This design was run with a modified .lib file in place of the original IHP SG13G2 PDK's. Gate delays, capacitances and power were changed (see the excerpt below), so these are not the results of the original IHP SG13G2. The PDK's .lef, .gds and wire RC files are unchanged.

**config.mk**
```make
export PLATFORM = ihp-sg13g2
export DESIGN_NAME = vr_vc_converter_flat
export DESIGN_NICKNAME = d
export VERILOG_FILES = /design/src/rtl/vr_vc_if.sv /design/src/rtl/vr_vc_converter.sv /design/src/flat_wrapper.sv
export SDC_FILE = /design/constraint.sdc
export NUM_CORES = 1
export LEC_CHECK = 0
export BUFFER_PORTS_ARGS = -buffer_cell sg13g2_buf_1
export CAP_MARGIN = 40
export CORE_AREA = 17 17 80 83
export CTS_CLUSTER_SIZE = 7
export DETAILED_ROUTE_END_ITERATION = 10
export DIE_AREA = 0 0 97 100
export LIB_FILES = /design/modified/sg13g2_stdcell_typ_1p20V_25C.lib
export PLACE_DENSITY_LB_ADDON = 0.08
export SLEW_MARGIN = 20
export SYNTH_ARGS = -nofsm -noshare
export SYNTH_HDL_FRONTEND = slang
export SYNTH_SLANG_ARGS = --single-unit
```
**constraint.sdc**
```tcl
create_clock -name clk -period 1 [get_ports clk]
set_input_delay 0.2 -clock clk [delete_from_list [all_inputs] [get_ports clk]]
set_output_delay 0.2 -clock clk [all_outputs]
set_load 0.02 [all_outputs]
```
**src/rtl/vr_vc_if.sv**
```systemverilog
// Bundle of the valid/ready upstream and valid/credit downstream signals around
// the converter; slave is the converter's view, master is the surrounding environment.
interface vr_vc_if #(
  parameter int DATA_WIDTH = 8,
  parameter int CREDIT_NUM = 2
);
  localparam int CW = $clog2(CREDIT_NUM + 1);

  logic [DATA_WIDTH-1:0] s_data_i;
  logic                  s_valid_i;
  logic                  s_ready_o;
  logic [DATA_WIDTH-1:0] m_data_o;
  logic                  m_valid_o;
  logic                  m_credit_i;
  logic [CW-1:0]         credit_cnt_o;
  logic                  credit_err_o;

  modport slave (
    input  s_data_i, s_valid_i, m_credit_i,
    output s_ready_o, m_data_o, m_valid_o, credit_cnt_o, credit_err_o
  );

  modport master (
    output s_data_i, s_valid_i, m_credit_i,
    input  s_ready_o, m_data_o, m_valid_o, credit_cnt_o, credit_err_o
  );
endinterface

```
**src/rtl/vr_vc_converter.sv**
```systemverilog
// Valid/ready to valid/credit converter: accepts an upstream beat only while a
// downstream credit is held, forwards it through one output register.
module vr_vc_converter #(
  parameter int DATA_WIDTH  = 8,
  parameter int CREDIT_NUM  = 2,
  parameter int INIT_CREDIT = CREDIT_NUM
) (
  input  logic      clk,
  input  logic      rst_n,
  vr_vc_if.slave    bus
);
  localparam int            CW       = $clog2(CREDIT_NUM + 1);
  localparam logic [CW-1:0] CNT_MAX  = CW'(CREDIT_NUM);
  localparam logic [CW-1:0] CNT_INIT = CW'(INIT_CREDIT);

  logic [CW-1:0]         cnt_q, cnt_d;
  logic                  err_q, err_d;
  logic                  vld_p1_q, vld_p1_d;
  logic [DATA_WIDTH-1:0] data_p1_q, data_p1_d;
  logic                  ready;
  logic                  fire;
  logic                  ovf;
  logic [CW:0]           cnt_sum;

  // Clamp the widened count at the receiver depth; an excess only comes from a
  // spurious credit pulse, which is flagged separately.
  function automatic logic [CW-1:0] sat_credit(input logic [CW:0] sum);
    if (sum > {1'b0, CNT_MAX}) return CNT_MAX;
    return sum[CW-1:0];
  endfunction

  always_comb begin
    ready   = (cnt_q != '0);
    fire    = bus.s_valid_i & ready;
    ovf     = bus.m_credit_i & (cnt_q == CNT_MAX) & ~fire;
    cnt_sum = {1'b0, cnt_q} - {{CW{1'b0}}, fire} + {{CW{1'b0}}, bus.m_credit_i};
    cnt_d   = sat_credit(cnt_sum);
    err_d   = err_q | ovf;
  end

  // Stage p0 -> p1: capture the accepted beat into the output register
  always_comb begin
    vld_p1_d  = fire;
    data_p1_d = data_p1_q;
    if (fire) data_p1_d = bus.s_data_i;
  end

  always_ff @(posedge clk) begin
    if (!rst_n) begin
      cnt_q     <= CNT_INIT;
      err_q     <= 1'b0;
      vld_p1_q  <= 1'b0;
      data_p1_q <= '0;
    end else begin
      cnt_q     <= cnt_d;
      err_q     <= err_d;
      vld_p1_q  <= vld_p1_d;
      data_p1_q <= data_p1_d;
    end
  end

  assign bus.s_ready_o    = ready;
  assign bus.m_valid_o    = vld_p1_q;
  assign bus.m_data_o     = data_p1_q;
  assign bus.credit_cnt_o = cnt_q;
  assign bus.credit_err_o = err_q;
endmodule

```
**src/flat_wrapper.sv**
```systemverilog
// flat-port wrapper written by rule: the top's interface ports become plain ports
module vr_vc_converter_flat 
#(
  parameter int DATA_WIDTH  = 8,
  parameter int CREDIT_NUM  = 2,
  parameter int INIT_CREDIT = CREDIT_NUM
)
  (clk, rst_n, bus_s_data_i, bus_s_valid_i, bus_m_credit_i, bus_s_ready_o, bus_m_data_o, bus_m_valid_o, bus_credit_cnt_o, bus_credit_err_o);
  vr_vc_if #(.DATA_WIDTH(DATA_WIDTH), .CREDIT_NUM(CREDIT_NUM)) bus_i ();
  input  logic clk;
  input  logic rst_n;
  input wire logic [$bits(bus_i.s_data_i)-1:0] bus_s_data_i;
  input wire logic [$bits(bus_i.s_valid_i)-1:0] bus_s_valid_i;
  input wire logic [$bits(bus_i.m_credit_i)-1:0] bus_m_credit_i;
  output wire logic [$bits(bus_i.s_ready_o)-1:0] bus_s_ready_o;
  output wire logic [$bits(bus_i.m_data_o)-1:0] bus_m_data_o;
  output wire logic [$bits(bus_i.m_valid_o)-1:0] bus_m_valid_o;
  output wire logic [$bits(bus_i.credit_cnt_o)-1:0] bus_credit_cnt_o;
  output wire logic [$bits(bus_i.credit_err_o)-1:0] bus_credit_err_o;
  assign bus_i.s_data_i = bus_s_data_i;
  assign bus_i.s_valid_i = bus_s_valid_i;
  assign bus_i.m_credit_i = bus_m_credit_i;
  assign bus_s_ready_o = bus_i.s_ready_o;
  assign bus_m_data_o = bus_i.m_data_o;
  assign bus_m_valid_o = bus_i.m_valid_o;
  assign bus_credit_cnt_o = bus_i.credit_cnt_o;
  assign bus_credit_err_o = bus_i.credit_err_o;
  vr_vc_converter #(.DATA_WIDTH(DATA_WIDTH), .CREDIT_NUM(CREDIT_NUM), .INIT_CREDIT(INIT_CREDIT)) u_core (.clk(clk), .rst_n(rst_n), .bus(bus_i));
endmodule
```
**ihp-sg13g2_excerpts/config.mk**
```make
# Some lines of ihp-sg13g2/config.mk
# A value set with ?= is a default, which the design's own settings replace.
export DONT_USE_CELLS += \
sg13g2_lgcp_1 \
sg13g2_sighold \
sg13g2_slgcp_1 \
sg13g2_dfrbp_2
export IO_PLACER_V ?= Metal2
export IO_PLACER_H ?= Metal3
export MIN_ROUTING_LAYER    ?= Metal2
export MAX_ROUTING_LAYER    ?= Metal5
```
**ihp-sg13g2_excerpts/tech.lef**
```lef
# Some lines of ihp-sg13g2/lef/sg13g2_tech.lef
LAYER Metal1
  TYPE ROUTING ;
  DIRECTION HORIZONTAL ;
  PITCH 0.42 ;
  WIDTH 0.16 ;
END Metal1
LAYER Metal2
  TYPE ROUTING ;
  DIRECTION VERTICAL ;
  PITCH 0.48 ;
  WIDTH 0.20 ;
END Metal2
LAYER Metal3
  TYPE ROUTING ;
  DIRECTION HORIZONTAL ;
  PITCH 0.42 ;
  WIDTH 0.20 ;
END Metal3
LAYER Metal4
  TYPE ROUTING ;
  DIRECTION VERTICAL ;
  PITCH 0.48 ;
  WIDTH 0.20 ;
END Metal4
LAYER Metal5
  TYPE ROUTING ;
  DIRECTION HORIZONTAL ;
  PITCH 0.42 ;
  WIDTH 0.20 ;
END Metal5
# Some lines of ihp-sg13g2/lef/sg13g2_stdcell.lef
SITE CoreSite
  CLASS CORE ;
  SIZE 0.48 BY 3.78 ;
END CoreSite
```
**ihp-sg13g2_excerpts/setRC.tcl**
```tcl
# Some lines of ihp-sg13g2/setRC.tcl
# kohm/um and pF/um, for estimates until the routed wires are extracted.
set_layer_rc -layer Metal2 -resistance 2.53519E-03 -capacitance 1.69121E-04
set_layer_rc -layer Metal3 -resistance 1.54329E-03 -capacitance 1.82832E-04
set_layer_rc -layer Metal4 -resistance 6.31424E-04 -capacitance 1.66454E-04
set_layer_rc -layer Metal5 -resistance 6.84051E-04 -capacitance 8.57431E-05
set_wire_rc -signal -resistance 2.07259E-03 -capacitance 1.73072E-04
set_wire_rc -clock -resistance 2.48603E-03 -capacitance 1.44812E-04
```
**ihp-sg13g2_excerpts/modified/cells.lib**
```liberty
/* Modified .lib (not the original IHP SG13G2 values) */
/* Excerpt of the modified library that the flow read. Cells: for some kinds of gate, the type with
   the most instances after synthesis (run 1). It also covers part of the worst setup path after
   synthesis (run 1). Delay tables are given for some arcs of that path, cut to the rows and columns
   near its slews and loads. Where several tables fit an arc's edges, the slowest sets its delay;
   tables that set no delay on this path are left out. The other tables are samples, cut to their
   first index points. Other cells, attributes and tables are omitted. */
/* /design/modified/sg13g2_stdcell_typ_1p20V_25C.lib (modified) */
library (sg13g2_stdcell_typ_1p20V_25C) {
  delay_model : table_lookup;
  capacitive_load_unit (1,pf);
  leakage_power_unit : "1pW";
  time_unit : "1ns";
  voltage_unit : "1V";
  nom_voltage : 1.2;
  power_lut_template (POWER_7x7ds1) {
    variable_1 : input_transition_time;
    variable_2 : total_output_net_capacitance;
  }
  lu_table_template (TIMING_DELAY_7x7ds1) {
    variable_1 : input_net_transition;
    variable_2 : total_output_net_capacitance;
  }
  power_lut_template (passive_POWER_7x1ds1) {
    variable_1 : input_transition_time;
  }
  cell (sg13g2_a21oi_1) {
    area : 9.072;
    cell_leakage_power : 145.386;
    pin (Y) {
      direction : "output";
      function : "!((A1*A2)+B1)";
      max_capacitance : 0.3;
      timing () {
        related_pin : "A2";
        timing_sense : negative_unate;
        timing_type : combinational;
        cell_rise (TIMING_DELAY_7x7ds1) {
          index_1 ("0.0186, 0.0966, 0.174");
          index_2 ("0.001, 0.0234");
          values ( \
            "0.0428575, 0.145432", \
            "0.0648371, 0.171317", \
            "0.0781061, 0.193031" \
          );
        }
      }
    }
    pin (A1) {
      direction : "input";
      capacitance : 0.00310434;
    }
    pin (A2) {
      direction : "input";
      capacitance : 0.00314097;
    }
    pin (B1) {
      direction : "input";
      capacitance : 0.00296464;
    }
  }
  cell (sg13g2_a22oi_1) {
    area : 10.8486;
    pin (Y) {
      direction : "output";
      function : "!((A1*A2)+(B1*B2))";
      max_capacitance : 0.3;
      timing () {
        related_pin : "A1";
        timing_sense : negative_unate;
        timing_type : combinational;
        when : "(A2 * B1)";
        cell_fall (TIMING_DELAY_7x7ds1) {
          index_1 ("0.0186, 0.0966, 0.174");
          index_2 ("0.001, 0.0234, 0.039");
          values ( \
            "0.0347013, 0.108943, 0.159004", \
            "0.0593472, 0.141733, 0.192119", \
            "0.075244, 0.170913, 0.223835" \
          );
        }
      }
    }
    pin (A1) {
      direction : "input";
      capacitance : 0.00319672;
    }
    pin (A2) {
      direction : "input";
      capacitance : 0.00318856;
    }
    pin (B1) {
      direction : "input";
      capacitance : 0.00312901;
    }
    pin (B2) {
      direction : "input";
      capacitance : 0.00310585;
    }
  }
  cell (sg13g2_and2_1) {
    area : 9.072;
    cell_leakage_power : 163.756;
    pin (X) {
      direction : "output";
      function : "(A*B)";
      max_capacitance : 0.3;
      timing () {
        related_pin : "A";
        timing_sense : positive_unate;
        timing_type : combinational;
        cell_rise (TIMING_DELAY_7x7ds1) {
          index_1 ("0.0186, 0.0966");
          index_2 ("0.001, 0.0234");
          values ( \
            "0.0477342, 0.097259", \
            "0.0709108, 0.121136" \
          );
        }
      }
      internal_power () {
        related_pin : "B";
        rise_power (POWER_7x7ds1) {
          index_1 ("0.0186, 0.0966, 0.174");
          index_2 ("0.001, 0.0234");
          values ( \
            "0.00580078, 0.00609955", \
            "0.00561777, 0.00588522", \
            "0.00558443, 0.00580738" \
          );
        }
      }
    }
    pin (A) {
      direction : "input";
      capacitance : 0.0029748;
    }
    pin (B) {
      direction : "input";
      capacitance : 0.00296726;
    }
  }
  cell (sg13g2_buf_8) {
    area : 23.5872;
    cell_leakage_power : 845.082;
    pin (X) {
      direction : "output";
      function : "A";
      max_capacitance : 2.4;
      timing () {
        related_pin : "A";
        timing_sense : positive_unate;
        timing_type : combinational;
        cell_rise (TIMING_DELAY_7x7ds1) {
          index_1 ("0.0186, 0.0966, 0.174");
          index_2 ("0.001, 0.1872, 0.312");
          values ( \
            "0.0419028, 0.0965332, 0.129434", \
            "0.0702589, 0.125771, 0.15856", \
            "0.088707, 0.145692, 0.17841" \
          );
        }
      }
    }
    pin (A) {
      direction : "input";
      capacitance : 0.00728091;
    }
  }
  cell (sg13g2_dfrbpq_1) {
    area : 48.9888;
    cell_leakage_power : 398.202;
    pin (Q) {
      direction : "output";
      function : "IQ";
      max_capacitance : 0.3;
      timing () {
        related_pin : "CLK";
        timing_sense : non_unate;
        timing_type : rising_edge;
        cell_rise (TIMING_DELAY_7x7ds1) {
          index_1 ("0.0186, 0.0966");
          index_2 ("0.039, 0.0648, 0.108");
          values ( \
            "0.275467, 0.350212, 0.474535", \
            "0.315259, 0.389632, 0.514038" \
          );
        }
      }
    }
    pin (CLK) {
      direction : "input";
      capacitance : 0.00240962;
      internal_power () {
        rise_power (passive_POWER_7x1ds1) {
          index_1 ("0.0186, 0.0966");
          values ( \
            "0.0112677, 0.0108737" \
          );
        }
      }
    }
    pin (D) {
      direction : "input";
      capacitance : 0.00123507;
    }
    pin (RESET_B) {
      direction : "input";
      capacitance : 0.00442539;
    }
    ff (IQ,IQN) {
      clear : "RESET_B'";
      clocked_on : "CLK";
      next_state : "D";
    }
  }
  cell (sg13g2_inv_1) {
    area : 5.4432;
    cell_leakage_power : 63.6332;
    pin (Y) {
      direction : "output";
      function : "!(A)";
      max_capacitance : 0.3;
      timing () {
        related_pin : "A";
        timing_sense : negative_unate;
        timing_type : combinational;
        cell_rise (TIMING_DELAY_7x7ds1) {
          index_1 ("0.0186, 0.0966");
          index_2 ("0.001, 0.0234");
          values ( \
            "0.0215929, 0.0891417", \
            "0.0418251, 0.133748" \
          );
        }
      }
    }
    pin (A) {
      direction : "input";
      capacitance : 0.00301082;
    }
  }
  cell (sg13g2_mux2_1) {
    area : 18.144;
    cell_leakage_power : 184.754;
    pin (X) {
      direction : "output";
      function : "(!S*A0)+(S*A1)";
      max_capacitance : 0.3;
      timing () {
        related_pin : "A0";
        timing_sense : positive_unate;
        timing_type : combinational;
        cell_rise (TIMING_DELAY_7x7ds1) {
          index_1 ("0.0186, 0.0966");
          index_2 ("0.001, 0.0234");
          values ( \
            "0.0567666, 0.107509", \
            "0.0822841, 0.133266" \
          );
        }
      }
      internal_power () {
        related_pin : "S";
        rise_power (POWER_7x7ds1) {
          index_1 ("0.0186, 0.0966, 0.174");
          index_2 ("0.001, 0.0234");
          values ( \
            "0.0102568, 0.0106868", \
            "0.0101535, 0.0105618", \
            "0.0101183, 0.0104465" \
          );
        }
      }
    }
    pin (A0) {
      direction : "input";
      capacitance : 0.0030308;
    }
    pin (A1) {
      direction : "input";
      capacitance : 0.00314422;
    }
    pin (S) {
      direction : "input";
      capacitance : 0.00550484;
    }
  }
  cell (sg13g2_nand2b_1) {
    area : 9.072;
    cell_leakage_power : 82.3155;
    pin (Y) {
      direction : "output";
      function : "!(!A_N*B)";
      max_capacitance : 0.3;
      timing () {
        related_pin : "A_N";
        timing_sense : positive_unate;
        timing_type : combinational;
        cell_rise (TIMING_DELAY_7x7ds1) {
          index_1 ("0.0186, 0.0966");
          index_2 ("0.001, 0.0234, 0.039");
          values ( \
            "0.0500063, 0.11286, 0.154641", \
            "0.0820235, 0.145426, 0.187385" \
          );
        }
      }
    }
    pin (A_N) {
      direction : "input";
      capacitance : 0.00213007;
    }
    pin (B) {
      direction : "input";
      capacitance : 0.0028741;
    }
  }
  cell (sg13g2_nor2b_1) {
    area : 9.072;
    cell_leakage_power : 128.955;
    pin (Y) {
      direction : "output";
      function : "!(A+!B_N)";
      max_capacitance : 0.3;
      timing () {
        related_pin : "B_N";
        timing_sense : positive_unate;
        timing_type : combinational;
        cell_rise (TIMING_DELAY_7x7ds1) {
          index_1 ("0.0186, 0.0966, 0.174, 0.3294");
          index_2 ("0.001, 0.0234, 0.039");
          values ( \
            "0.0848309, 0.239775, 0.345733", \
            "0.124406, 0.279642, 0.385926", \
            "0.149847, 0.305297, 0.411542", \
            "0.186039, 0.342428, 0.44892" \
          );
        }
      }
    }
    pin (A) {
      direction : "input";
      capacitance : 0.00236802;
    }
    pin (B_N) {
      direction : "input";
      capacitance : 0.0018354;
    }
  }
  cell (sg13g2_o21ai_1) {
    area : 9.072;
    cell_leakage_power : 129.173;
    pin (Y) {
      direction : "output";
      function : "!((A1+A2)*B1)";
      max_capacitance : 0.3;
      timing () {
        related_pin : "A1";
        timing_sense : negative_unate;
        timing_type : combinational;
        cell_rise (TIMING_DELAY_7x7ds1) {
          index_1 ("0.0186, 0.0966, 0.174");
          index_2 ("0.001, 0.0234");
          values ( \
            "0.0427786, 0.143121", \
            "0.0610229, 0.16386", \
            "0.0728858, 0.18161" \
          );
        }
      }
    }
    pin (A1) {
      direction : "input";
      capacitance : 0.003911;
    }
    pin (A2) {
      direction : "input";
      capacitance : 0.0038751;
    }
    pin (B1) {
      direction : "input";
      capacitance : 0.00372317;
    }
  }
  cell (sg13g2_or2_2) {
    area : 10.8864;
    cell_leakage_power : 168.119;
    pin (X) {
      direction : "output";
      function : "(A+B)";
      max_capacitance : 0.6;
      timing () {
        related_pin : "A";
        timing_sense : positive_unate;
        timing_type : combinational;
        cell_rise (TIMING_DELAY_7x7ds1) {
          index_1 ("0.0186, 0.0966");
          index_2 ("0.001, 0.0468");
          values ( \
            "0.0659116, 0.136805", \
            "0.107041, 0.178695" \
          );
        }
      }
    }
    pin (A) {
      direction : "input";
      capacitance : 0.00216136;
    }
    pin (B) {
      direction : "input";
      capacitance : 0.00200959;
    }
  }
  cell (sg13g2_tiehi) {
    area : 7.2576;
    cell_leakage_power : 48.1949;
    pin (L_HI) {
      direction : "output";
      function : "1";
    }
  }
}
```
The following results are with the modified .lib, not the original.
# Yosys cells after proc, flatten, opt, wreduce, memory -nomap -nowiden

Cells that the tools add are included.

Register bits after elaboration: 12
Input port bits: 12
Logic and storage cells: 17
Output and inout bits: 13

Multiplexer cells: 3
Equal/unequal tests: 1
Magnitude comparators: 1
Bitwise gates (word level): 5
Add/sub/neg operators: 2
Reductions and logical operators: 1

Operator list:

| kind                                                                 | number |
|---|---|
| 2-bit 2-to-1 mux                                                     | 2 |
| 3-bit by 1-bit adder with 3-bit output                               | 1 |
| 1-bit bitwise AND                                                    | 3 |
| 3-bit by 2-bit > comparator with 1-bit output, second input constant | 1 |
| 2-bit by 1-bit subtractor with 3-bit output                          | 1 |
| 2-bit == test, second input constant                                 | 1 |
| 2-bit nonzero test                                                   | 1 |
| 1-bit 2-to-1 mux                                                     | 1 |
| 1-bit inverter                                                       | 1 |
| 1-bit OR                                                             | 1 |

# Longest topological paths before layout

Gate-level depths: netlist (run 1).

Depth after elaboration: 7
Gate-level depth with buffers: 4
Depth with buffers taken out: 3

# Worst setup path before layout (run 1)

OpenSTA, ideal clock, no wires.

Path type: flip-flop to flip-flop
Start point: register u_core.cnt_q[1], in the netlist u_core.bus.credit_cnt_o[1]
End point: register u_core.cnt_q[0], in the netlist u_core.bus.credit_cnt_o[0]
Path slack: 0.303 ns
Buffers on the path: 0
Required time: 0.876 ns
Cell stages (with the launch flop): 4
Arrival: 0.573 ns
Clock period less this slack: 0.697 ns
Setup time: 0.124 ns
Cells stage by stage: dfrbpq_1 -> nor2b_1 -> a22oi_1 -> a21oi_1

Longest elaborated chain between the ends: 7

Ends and longest elaborated chain:

| element                                         | line                  | text |
|---|---|---|
| start, declared                                 | vr_vc_converter.sv:16 | `logic [CW-1:0] cnt_q, cnt_d;` |
| start signal, assigned                          | vr_vc_converter.sv:55 | `cnt_q <= cnt_d;` |
| 2-bit nonzero test                              | vr_vc_converter.sv:33 | `ready = (cnt_q != '0);` |
| 1-bit bitwise AND                               | vr_vc_converter.sv:34 | `fire = bus.s_valid_i & ready;` |
| 2-bit by 1-bit subtractor with 3-bit output (*) | vr_vc_converter.sv:36 | `cnt_sum = {1'b0, cnt_q} - {{CW{1'b0}}, fire} + {{CW{1'b0}}, bus.m_credit_i};` |
| 3-bit by 1-bit adder with 3-bit output (*)      | vr_vc_converter.sv:36 |  |
| 3-bit by 2-bit > comparator with 1-bit output   | vr_vc_converter.sv:28 | `if (sum > {1'b0, CNT_MAX}) return CNT_MAX;` |
| 1-bit 2-to-1 mux                                | vr_vc_converter.sv:28 |  |
| 2-bit 2-to-1 mux (*)                            | vr_vc_converter.sv:29 | `return sum[CW-1:0];` |

Every way passes the cells marked *; elsewhere a longest branch is shown, timed or not.
A chain may end at the register's enable or synchronous reset.

# Final worst setup path (run 1)

Start point: register u_core.cnt_q[0], in the netlist u_core.bus.credit_cnt_o[0]
End point: output port bus_s_ready_o

Longest elaborated chain between the ends: 1

Ends and longest elaborated chain:

| element            | line                  | text |
|---|---|---|
| 2-bit nonzero test | vr_vc_converter.sv:33 |  |
| end, declared      | flat_wrapper.sv:15    | `output wire logic [$bits(bus_i.s_ready_o)-1:0] bus_s_ready_o;` |

No other way between the ends.

# Cells and area after synthesis (run 1), for the excerpt's cell types

Cells by type:

| library cell                 | number | total area (um^2) |
|---|---|---|
| dfrbpq_1                     | 12     | 587.9 |
| and2_1                       | 9      | 81.6 |
| mux2_1                       | 8      | 145.2 |
| nor2b_1                      | 5      | 45.4 |
| a21oi_1                      | 3      | 27.2 |
| a22oi_1                      | 2      | 21.7 |
| o21ai_1                      | 2      | 18.1 |
| inv_1                        | 2      | 10.9 |
| buf_8                        | 1      | 23.6 |
| or2_2                        | 1      | 10.9 |
| nand2b_1                     | 1      | 9.1 |
| tiehi                        | 1      | 7.3 |
| types not in the excerpt (2) | 5      | 38.1 |
| all cells                    | 52     | 1026.9 |

# Slew, load and delay along the worst setup path after synthesis (run 1)

OpenSTA, ideal clock, no wires.

Path type: flip-flop to flip-flop
Clock arrival at the launching flip-flop: 0.0000 ns

Arc by arc:

| library cell | pins     | edge in and out | input transition (ns) | fanout | load capacitance (pF) | arc delay (ns) |
|---|---|---|---|---|---|---|
| dfrbpq_1     | CLK -> Q | rise -> rise    | 0.0000                | 8      | 0.0390                | 0.2661 |
| nor2b_1      | B_N -> Y | rise -> rise    | 0.1724                | 2      | 0.0064                | 0.1865 |
| a22oi_1      | A1 -> Y  | rise -> fall    | 0.1028                | 1      | 0.0031                | 0.0684 |
| a21oi_1      | A2 -> Y  | fall -> rise    | 0.0459                | 1      | 0.0012                | 0.0516 |

Arrival: 0.5726 ns
Required time: 0.8756 ns
Path slack: 0.3030 ns

The following results are with the modified .lib, not the original.
==> flow_metrics.env, run 1 <==
export IMPL_vias_per_cell=4.52
export IMPL_leakagePower_nw=132
export IMPL_max_freq_ghz=1.27
export IMPL_fp_row_count=16
export IMPL_dp_hpwl_um=1560
export IMPL_wl_metal4_um=0
export IMPL_crit_family="flip-flops"
export IMPL_vias=411
export IMPL_cp_endpoint="bus_s_ready_o"
export IMPL_port_buffers=24
export IMPL_ff2ff_setup_slack_ps=250
export IMPL_io_pins=25
export IMPL_fin_crit_ps=787
export IMPL_numCtsBuffers=3
export IMPL_power_density_nw_per_um2=761
export IMPL_min_period_over_period=0.787
export IMPL_reg2reg_depth=4
export IMPL_cp_cell_sequence="or2_2, buf_1"
export IMPL_seq_area_frac_synth=0.572
export IMPL_cts_tree="built"
export IMPL_clk_pin_slew_worst_paths_ps=50
export IMPL_grt_antenna_before_repair=0
export IMPL_grt_use_total=0.0298
export IMPL_cts_max_level=1
export IMPL_wl_metal3_um=855
export IMPL_timing_rr_start="u_core.bus.credit_cnt_o[0]$_SDFF_PN0_"
export IMPL_ir_worst_vdd_mv=3.59
export IMPL_start_util=0.272
export IMPL_cap_violations=0
export IMPL_cts_sinks=12
export IMPL_arrival_ps=590
export IMPL_rsz0062_at_grt="false"
export IMPL_drt_iter0_drc=25
export IMPL_drv_slew=0
export IMPL_grt_pass1_vias=469
export IMPL_crit_path_start_kind="register"
export IMPL_hp_class="in2reg"
export IMPL_setup_viol=0
export IMPL_clockBufferDepth=2
export IMPL_crit_fanout=7
export IMPL_synth_cell_type_count=14
export IMPL_path_class="reg2out"
export IMPL_final_nets=105
export IMPL_tapCellCount=0
export IMPL_syn_area_um2=1030
export IMPL_diodes=0
export IMPL_setup_tns_ps=0
export IMPL_yosys_warnings=1
export IMPL_maxSlewHeadroom=0.946
export IMPL_drive_above_1_share=0.0440
export IMPL_skew_ps=0.710
export IMPL_wirelength_metal2_um=984
export IMPL_synth_compound_area_frac=0.0653
export IMPL_ys_ff_latch=12
export IMPL_yosys_area_share_simple=0.171
export IMPL_grt_start_max_net_pins=9
export IMPL_end_kind="output pin"
export IMPL_cts_hold_buf=0
export IMPL_synth_comb_area_leader="simple AND/OR/NAND/NOR gates"
export IMPL_path_buf_inv=1
export IMPL_wire_per_inst_um=20.2
export IMPL_cts_root_buf="buf_2"
export IMPL_cts_resized=0
export IMPL_synthCells=52
export IMPL_place_congestion=0.480
export IMPL_die_height_um=100
export IMPL_area_growth_pct=26.3
export IMPL_fill_cells=258
export IMPL_grt_overflow=0
export IMPL_power_uw=987
export IMPL_reg2reg_to="u_core.bus.m_data_o[6]$_SDFFE_PN0P_"
export IMPL_fp_coreArea_um2=3770
export IMPL_drt_total_wl_um=1840
export IMPL_slowest_stage="dfrbpq_1"
export IMPL_die_w_um=97
export IMPL_drtAntennaViolNets=0
export IMPL_status="complete, no violations"
export IMPL_drv_fanout=0
export IMPL_worst_pin_slew_ps=136
export IMPL_required_ps=800
export IMPL_clk_latency_ps=120
export IMPL_firstDrtPassIters=2
export IMPL_critPathMaxStageDelay_ps=240
export IMPL_cp_depth=2
export IMPL_hold_path_cell_count=2
export IMPL_dieArea_um2=9700
export IMPL_synth_xor_area_frac=0
export IMPL_grt_pass1_wl_um=2920
export IMPL_syn_avg_cell_area_um2=19.7
export IMPL_hold_viol_final=0
export IMPL_cts_setup_buffers=0
export IMPL_crit_start="u_core.bus.credit_cnt_o[0]$_SDFF_PN0_"
export IMPL_drc_errors=0
export IMPL_synthMuxAreaShare=0.141
per-layer routing:
| layer | track usage | vias up | part of all wire |
|---|---|---|---|
| Metal1 | - | 247 | - |
| Metal2 | 0.0682 | 164 | 0.54 |
| Metal3 | 0.0528 | 0 | 0.46 |
| Metal4 | 0 | 0 | 0 |
| Metal5 | 0 | - | 0 |
cells in the mapped netlist, drive strengths merged:
cell type / instances / area share
and2: 9 / 0.080
nand2b: 1 / 0.0088
or2: 1 / 0.011
dfrbpq: 12 / 0.57
nor2: 4 / 0.028
o21ai: 2 / 0.018
buf: 2 / 0.032
mux2: 8 / 0.14
a21oi: 3 / 0.027
inv: 2 / 0.011
tiehi: 1 / 0.0071
a22oi: 2 / 0.021
nor2b: 5 / 0.044
worst min path at each step:
stage | startpoint | end | slack [ps]
2_1_floorplan | u_core.bus.credit_err_o$_SDFF_PN0_ | u_core.bus.credit_err_o$_SDFF_PN0_ | 320
3_3_place_gp | u_core.bus.credit_err_o$_SDFF_PN0_ | u_core.bus.credit_err_o$_SDFF_PN0_ | 270
3_5_place_dp | u_core.bus.credit_err_o$_SDFF_PN0_ | u_core.bus.credit_err_o$_SDFF_PN0_ | 280
4_1_cts | rst_n | u_core.bus.credit_cnt_o[1]$_SDFF_PN1_ | 240
5_1_grt | rst_n | u_core.bus.m_data_o[0]$_SDFFE_PN0P_ | 230
6_report | rst_n | u_core.bus.credit_cnt_o[1]$_SDFF_PN1_ | 230
logic make-up after synthesis:
kind of cell           Yosys count
and+or+nand+nor                 20
buffers and inverters            4
muxes                            8
AOI/OAI and AO/OA                7
other                            1
DFF                             12
worst reg2reg max path, stage by stage, from the launching register on:
cell      delay [ps]
dfrbpq_1         240
o21ai_1           70
buf_1            140
mux2_1           140
and2_1            50
cells in the final DEF, fill, tap and decap left out, drive strengths merged:
cell type / synthesis / layout
or2: 1 / 1
mux2: 8 / 8
nor2b: 5 / 5
buf: 2 / 30
nand2b: 1 / 1
nor2: 4 / 4
inv: 2 / 2
a21oi: 3 / 3
and2: 9 / 9
tiehi: 1 / 12
a22oi: 2 / 2
o21ai: 2 / 2
dfrbpq: 12 / 12
power breakdown:
part / total [mW] / internal (mW) / switching, mW
Combinational: 0.138 / 0.0632 / 0.0749
Clock: 0.131 / 0.0450 / 0.0858
Sequential: 0.718 / 0.703 / 0.0150
flip-flops by register name, summed over array words and instances, names as in the netlist:
signal and flops:
u_core.bus.credit_cnt_o 2, u_core.bus.credit_err_o 1, u_core.bus.m_data_o 8, u_core.bus.m_valid_o 1
cell type report:
| class | count | area (µm²) | share of cell area |
|---|---|---|---|
| Sequential cell | 12 | 588 | 0.453 |
| Timing Repair Buffer | 27 | 196 | 0.151 |
| Inverter | 2 | 10.9 | 0.00839 |
| Clock buffer | 3 | 27.2 | 0.0210 |
| Multi-Input combinational cell | 35 | 388 | 0.299 |
| Tie cell | 12 | 87.1 | 0.0671 |
stage by stage:
stage / util / worst slack (ps) / hold slack (ps) / std cells / area, µm²
2_1_floorplan: - / 303 / 319 / 63 / 1110
3_3_place_gp: 0.337 / 239 / 269 / 88 / 1270
3_5_place_dp: 0.337 / 229 / 277 / 88 / 1270
4_1_cts: 0.344 / 197 / 236 / 91 / 1300
5_1_grt: 0.344 / 156 / 235 / 91 / 1300
6_report: 0.344 / 213 / 232 / 91 / 1300
No activity file was read; power rests on OpenSTA's default activity.
==> run 2, diff against run 1 <==
==> constraint.sdc (replaced) <==
create_clock -name clk -period 0.8 [get_ports clk]
set_input_delay 0.16 -clock clk [delete_from_list [all_inputs] [get_ports clk]]
set_output_delay 0.16 -clock clk [all_outputs]
set_load 0.02 [all_outputs]
The following results are with the modified .lib, not the original.
==> run 2 against run 1 <==
Effect of this change:
- setup slack lost 160 ps
- sequential share of layout area shrank 0.69 points
- design area grew 1.5%
- non-clock buffer count up 2
- clock skew rose by 0.79 ps
- critical path depth grew 1
==> flow_metrics.env, run 2 (synthesized netlist as in run 1, its figures left out) <==
export IMPL_wire_per_inst_um=19.7
export IMPL_vias=414
export IMPL_worst_pin_slew_ps=148
export IMPL_min_period_over_period=0.939
export IMPL_firstDrtPassIters=2
export IMPL_hold_viol_final=0
export IMPL_vias_per_cell=4.45
export IMPL_skew_ps=1.50
export IMPL_dieArea_um2=9700
export IMPL_power_density_nw_per_um2=942
export IMPL_cts_setup_buffers=0
export IMPL_cp_cell_sequence="buf_2, or2_2, buf_1"
export IMPL_setup_tns_ps=0
export IMPL_drt_iter0_drc=27
export IMPL_numCtsBuffers=3
export IMPL_clk_pin_slew_worst_paths_ps=50
export IMPL_cts_tree="built"
export IMPL_cts_max_level=1
export IMPL_grt_overflow=0
export IMPL_start_util=0.272
export IMPL_path_buf_inv=2
export IMPL_finalInstanceArea_um2=1320
export IMPL_io_pins=25
export IMPL_ir_worst_vdd_mv=5.93
export IMPL_required_ps=640
export IMPL_setup_viol=0
export IMPL_leakagePower_nw=131
export IMPL_grt_use_total=0.0279
export IMPL_crit_family="flip-flops"
export IMPL_drt_total_wl_um=1830
export IMPL_arrival_ps=590
export IMPL_power_mw=1.24
export IMPL_crit_path_start_kind="register"
export IMPL_layout_commonest_cell="buf_1"
export IMPL_hp_class="in2reg"
export IMPL_drv_slew=0
export IMPL_final_cell_mix="buf_1, dfrbpq_1, tiehi"
export IMPL_crit_fanout=7
export IMPL_drc_errors=0
export IMPL_grt_pass1_wl_um=2760
export IMPL_drv_fanout=0
export IMPL_cap_violations=0
export IMPL_tapCellCount=0
export IMPL_die_w_um=97
export IMPL_diodes=0
export IMPL_port_buffers=24
export IMPL_slowest_stage="dfrbpq_1"
export IMPL_fp_coreArea_um2=3770
export IMPL_grt_start_max_net_pins=8
export IMPL_rsz0062_at_grt="false"
export IMPL_dp_hpwl_um=1520
export IMPL_place_area_um2=1290
export IMPL_maxSlewHeadroom=0.941
export IMPL_final_nets=107
export IMPL_path_class="reg2out"
export IMPL_place_congestion=0.478
export IMPL_cts_sinks=12
export IMPL_grt_antenna_before_repair=0
export IMPL_critPathMaxStageDelay_ps=190
export IMPL_drtAntennaViolNets=0
export IMPL_status="complete, no violations"
export IMPL_fp_row_count=16
export IMPL_drive_above_1_share=0.0753
export IMPL_clk_latency_ps=120
export IMPL_end_kind="output pin"
export IMPL_cts_root_buf="buf_2"
export IMPL_area_growth_pct=28.3
export IMPL_fin_crit_ps=751
export IMPL_clockBufferDepth=2
export IMPL_die_height_um=100
export IMPL_grt_pass1_vias=439
export IMPL_max_freq_ghz=1.33
export IMPL_largest_reg_flops=8
run 2: path summary, 6_finish.rpt:
check,from,cells past startpoint,endpoint,slack [ps]
worst min-delay path,rst_n,2,u_core.bus.credit_cnt_o[1]$_SDFF_PN1_,190
worst min register to register,u_core.bus.credit_err_o$_SDFF_PN0_,2,u_core.bus.credit_err_o$_SDFF_PN0_,280
worst max register to register,u_core.bus.credit_cnt_o[1]$_SDFF_PN1_,4,u_core.bus.m_data_o[4]$_SDFFE_PN0P_,80
worst max-delay path,u_core.bus.credit_cnt_o[1]$_SDFF_PN1_,3,bus_s_ready_o,50
run 2: per-stage QoR:
step                      worst slack [ps]  hold slack [ps]   util  cells
after floorplan                        103              295      -     63
after global placement                72.2              271  0.341     90
after detailed placement              65.3              275  0.341     90
after CTS                             11.1              185  0.348     93
after global routing                  7.46              183  0.349     93
final                                 48.8              187  0.349     93
run 2: timing repair:
| action | 4_1_cts | 5_1_grt |
|---|---|---|
| endpoints found under the setup margin | 0 | 1 |
| hold buffers | 0 | 0 |
| gates resized for setup | 0 | 2 |
run 2: area by class of cell:
cell class / count / area [µm²]
fillers: 256 / 2460
tie cells: 12 / 87.1
flip-flops and latches: 12 / 588
multi-input cells: 35 / 388
repair buffers: 29 / 216
inverters: 2 / 10.9
clock buffers: 3 / 27.2
run 2: power by group:
group	switching [mW]	internal (mW)	total [mW]
Combinational	0.102	0.0841	0.186
Sequential	0.0118	0.879	0.891
Clock	0.107	0.0563	0.164
Total	0.221	1.02	1.24
run 2: routing by layer:
metal   vias up  routed length (µm)  GRT usage  share of wire
Metal5        -                   0          0              0
Metal1      251                   -          -              -
Metal3        0                 828     0.0467           0.45
Metal4        0                   0          0              0
Metal2      163                1000     0.0677           0.55
==> run 3, diff against run 2 <==
--- a/config.mk
+++ b/config.mk
@@ -13,6 +13,7 @@
 export DIE_AREA = 0 0 97 100
 export LIB_FILES = /design/modified/sg13g2_stdcell_typ_1p20V_25C.lib
 export PLACE_DENSITY_LB_ADDON = 0.08
+export REMOVE_ABC_BUFFERS = 1
 export SLEW_MARGIN = 20
 export SYNTH_ARGS = -nofsm -noshare
 export SYNTH_HDL_FRONTEND = slang
The following results are with the modified .lib, not the original.
==> run 3 against run 2 <==
Effect of this change:
- count of clock-buffer cells in the layout unchanged
- global-route usage rose by 0.18 points
- non-clock buffer count did not move
- maximum frequency about the same
- die area unchanged
- largest cell class unchanged
- critical path depth unchanged
- utilization barely moved
- largest power group unchanged
- combinational power about the same
- highest routed layer unchanged
- sequential cell count did not move
- setup slack lost 0.66 ps
- via count grew 0.48%
==> flow_metrics.env, run 3 (synthesized netlist as in run 1, its figures left out) <==
export IMPL_drt_total_wl_um=1850
export IMPL_drive_above_1_share=0.0645
export IMPL_crit_path_start_kind="register"
export IMPL_finalInstanceArea_um2=1320
export IMPL_pwr_share_clk=0.126
export IMPL_clockBufferDepth=2
export IMPL_firstDrtPassIters=3
export IMPL_vias=416
export IMPL_place_area_um2=1280
export IMPL_cts_tree="built"
export IMPL_fin_crit_ps=752
export IMPL_start_util=0.272
export IMPL_min_period_over_period=0.940
export IMPL_drt_iter0_drc=8
export IMPL_dp_hpwl_um=1620
export IMPL_cts_sinks=12
export IMPL_path_class="reg2out"
export IMPL_switchingPower_uw=214
export IMPL_grt_pass1_wl_um=2890
export IMPL_max_freq_ghz=1.33
export IMPL_required_ps=640
export IMPL_clk_pin_slew_worst_paths_ps=40
export IMPL_rsz0062_at_grt="false"
export IMPL_status="complete, no violations"
export IMPL_cts_resized=0
export IMPL_p_seq_frac=0.726
export IMPL_swShare=0.173
export IMPL_setup_viol=0
export IMPL_utilization=0.349
export IMPL_maxSlewHeadroom=0.953
export IMPL_diodes=0
export IMPL_cts_root_buf="buf_2"
export IMPL_power_density_nw_per_um2=938
export IMPL_internal_power_mw=1.02
export IMPL_numCtsBuffers=3
export IMPL_place_congestion=0.474
export IMPL_clk_latency_ps=110
export IMPL_power_mw=1.23
export IMPL_die_height_um=100
export IMPL_cts_setup_buffers=0
export IMPL_end_kind="output pin"
export IMPL_drv_slew=0
export IMPL_crit_fanout=5
export IMPL_grt_use_total=0.0296
export IMPL_drtAntennaViolNets=0
export IMPL_io_pins=25
export IMPL_grt_overflow=0
export IMPL_vias_per_cell=4.47
export IMPL_drv_fanout=0
export IMPL_leakagePower_nw=132
export IMPL_wire_per_inst_um=19.9
export IMPL_final_nets=107
export IMPL_hp_class="in2reg"
export IMPL_cts_hold_buf=0
export IMPL_layout_commonest_cell="buf_1"
export IMPL_fp_row_count=16
export IMPL_cts_max_level=1
export IMPL_skew_ps=0.476
export IMPL_arrival_ps=590
export IMPL_drc_errors=0
export IMPL_fp_coreArea_um2=3770
export IMPL_cap_violations=0
export IMPL_hold_viol_final=0
export IMPL_worst_pin_slew_ps=118
export IMPL_port_buffers=24
export IMPL_tapCellCount=0
export IMPL_area_growth_pct=28.1
export IMPL_largest_reg_flops=8
export IMPL_die_w_um=97
export IMPL_power_frac_comb=0.148
export IMPL_final_cell_mix="buf_1, tiehi, dfrbpq_1"
export IMPL_grt_pass1_vias=465
export IMPL_grt_start_max_net_pins=7
export IMPL_ir_worst_vdd_mv=3.85
export IMPL_grt_antenna_before_repair=0
export IMPL_dieArea_um2=9700
run 3: changes by cell type in the layout (fill, tap and decap cells not counted):
cell,previous run,this run
buf_2,6,4
dfrbpq_2,0,1
dfrbpq_1,12,11
buf_1,26,28
run 3: final cells by class:
cell class / instances / area [µm²]
Sequential cell: 12 / 590
Multi-Input combinational cell: 35 / 388
Inverter: 2 / 10.9
Tie cell: 12 / 87.1
Fill cell: 257 / 2460
Timing Repair Buffer: 29 / 212
Clock buffer: 3 / 27.2
run 3: critical path, stage by stage, from the launching register on:
cell	delay, ps
dfrbpq_2	210
buf_1	70
or2_2	130
buf_2	70
run 3: path summary, 6_finish.rpt:
| check | slack, ps | depth (start not counted) | startpoint | endpoint |
|---|---|---|---|---|
| hold / removal | 190 | 2 | rst_n | u_core.bus.credit_cnt_o[1]$_SDFF_PN1_ |
| setup reg to reg | 90 | 4 | u_core.bus.credit_cnt_o[1]$_SDFF_PN1_ | u_core.bus.m_data_o[2]$_SDFFE_PN0P_ |
| setup / recovery | 50 | 3 | u_core.bus.credit_cnt_o[1]$_SDFF_PN1_ | bus_s_ready_o |
| hold reg to reg | 290 | 2 | u_core.bus.credit_err_o$_SDFF_PN0_ | u_core.bus.credit_err_o$_SDFF_PN0_ |
run 3: power groups by stage:
stage	Combinational (mW)	Clock (mW)	Sequential, mW
final	0.183	0.156	0.895
after global routing	0.205	0.193	0.897
after CTS	0.187	0.167	0.894
after detailed placement	0.186	0	0.905
after global placement	0.186	0	0.904
after floorplan	0.0932	0	0.933
run 3: through the flow:
| stage | hold slack [ps] | setup slack (ps) | TNS, ps | std cells |
|---|---|---|---|---|
| CTS | 193 | 10.3 | 0 | 93 |
| floorplan | 214 | -49.7 | -398 | 61 |
| finish | 191 | 48.1 | 0 | 93 |
| global route | 192 | 5.60 | 0 | 93 |
| detailed placement | 281 | 68.7 | 0 | 90 |
| global placement | 273 | 97.9 | 0 | 90 |
run 3: metal layers:
layer	vias up	track usage	routed length, µm
Metal5	-	0	0
Metal4	0	0	0
Metal3	0	0.0460	791
Metal2	165	0.0773	1060
Metal1	251	-	-
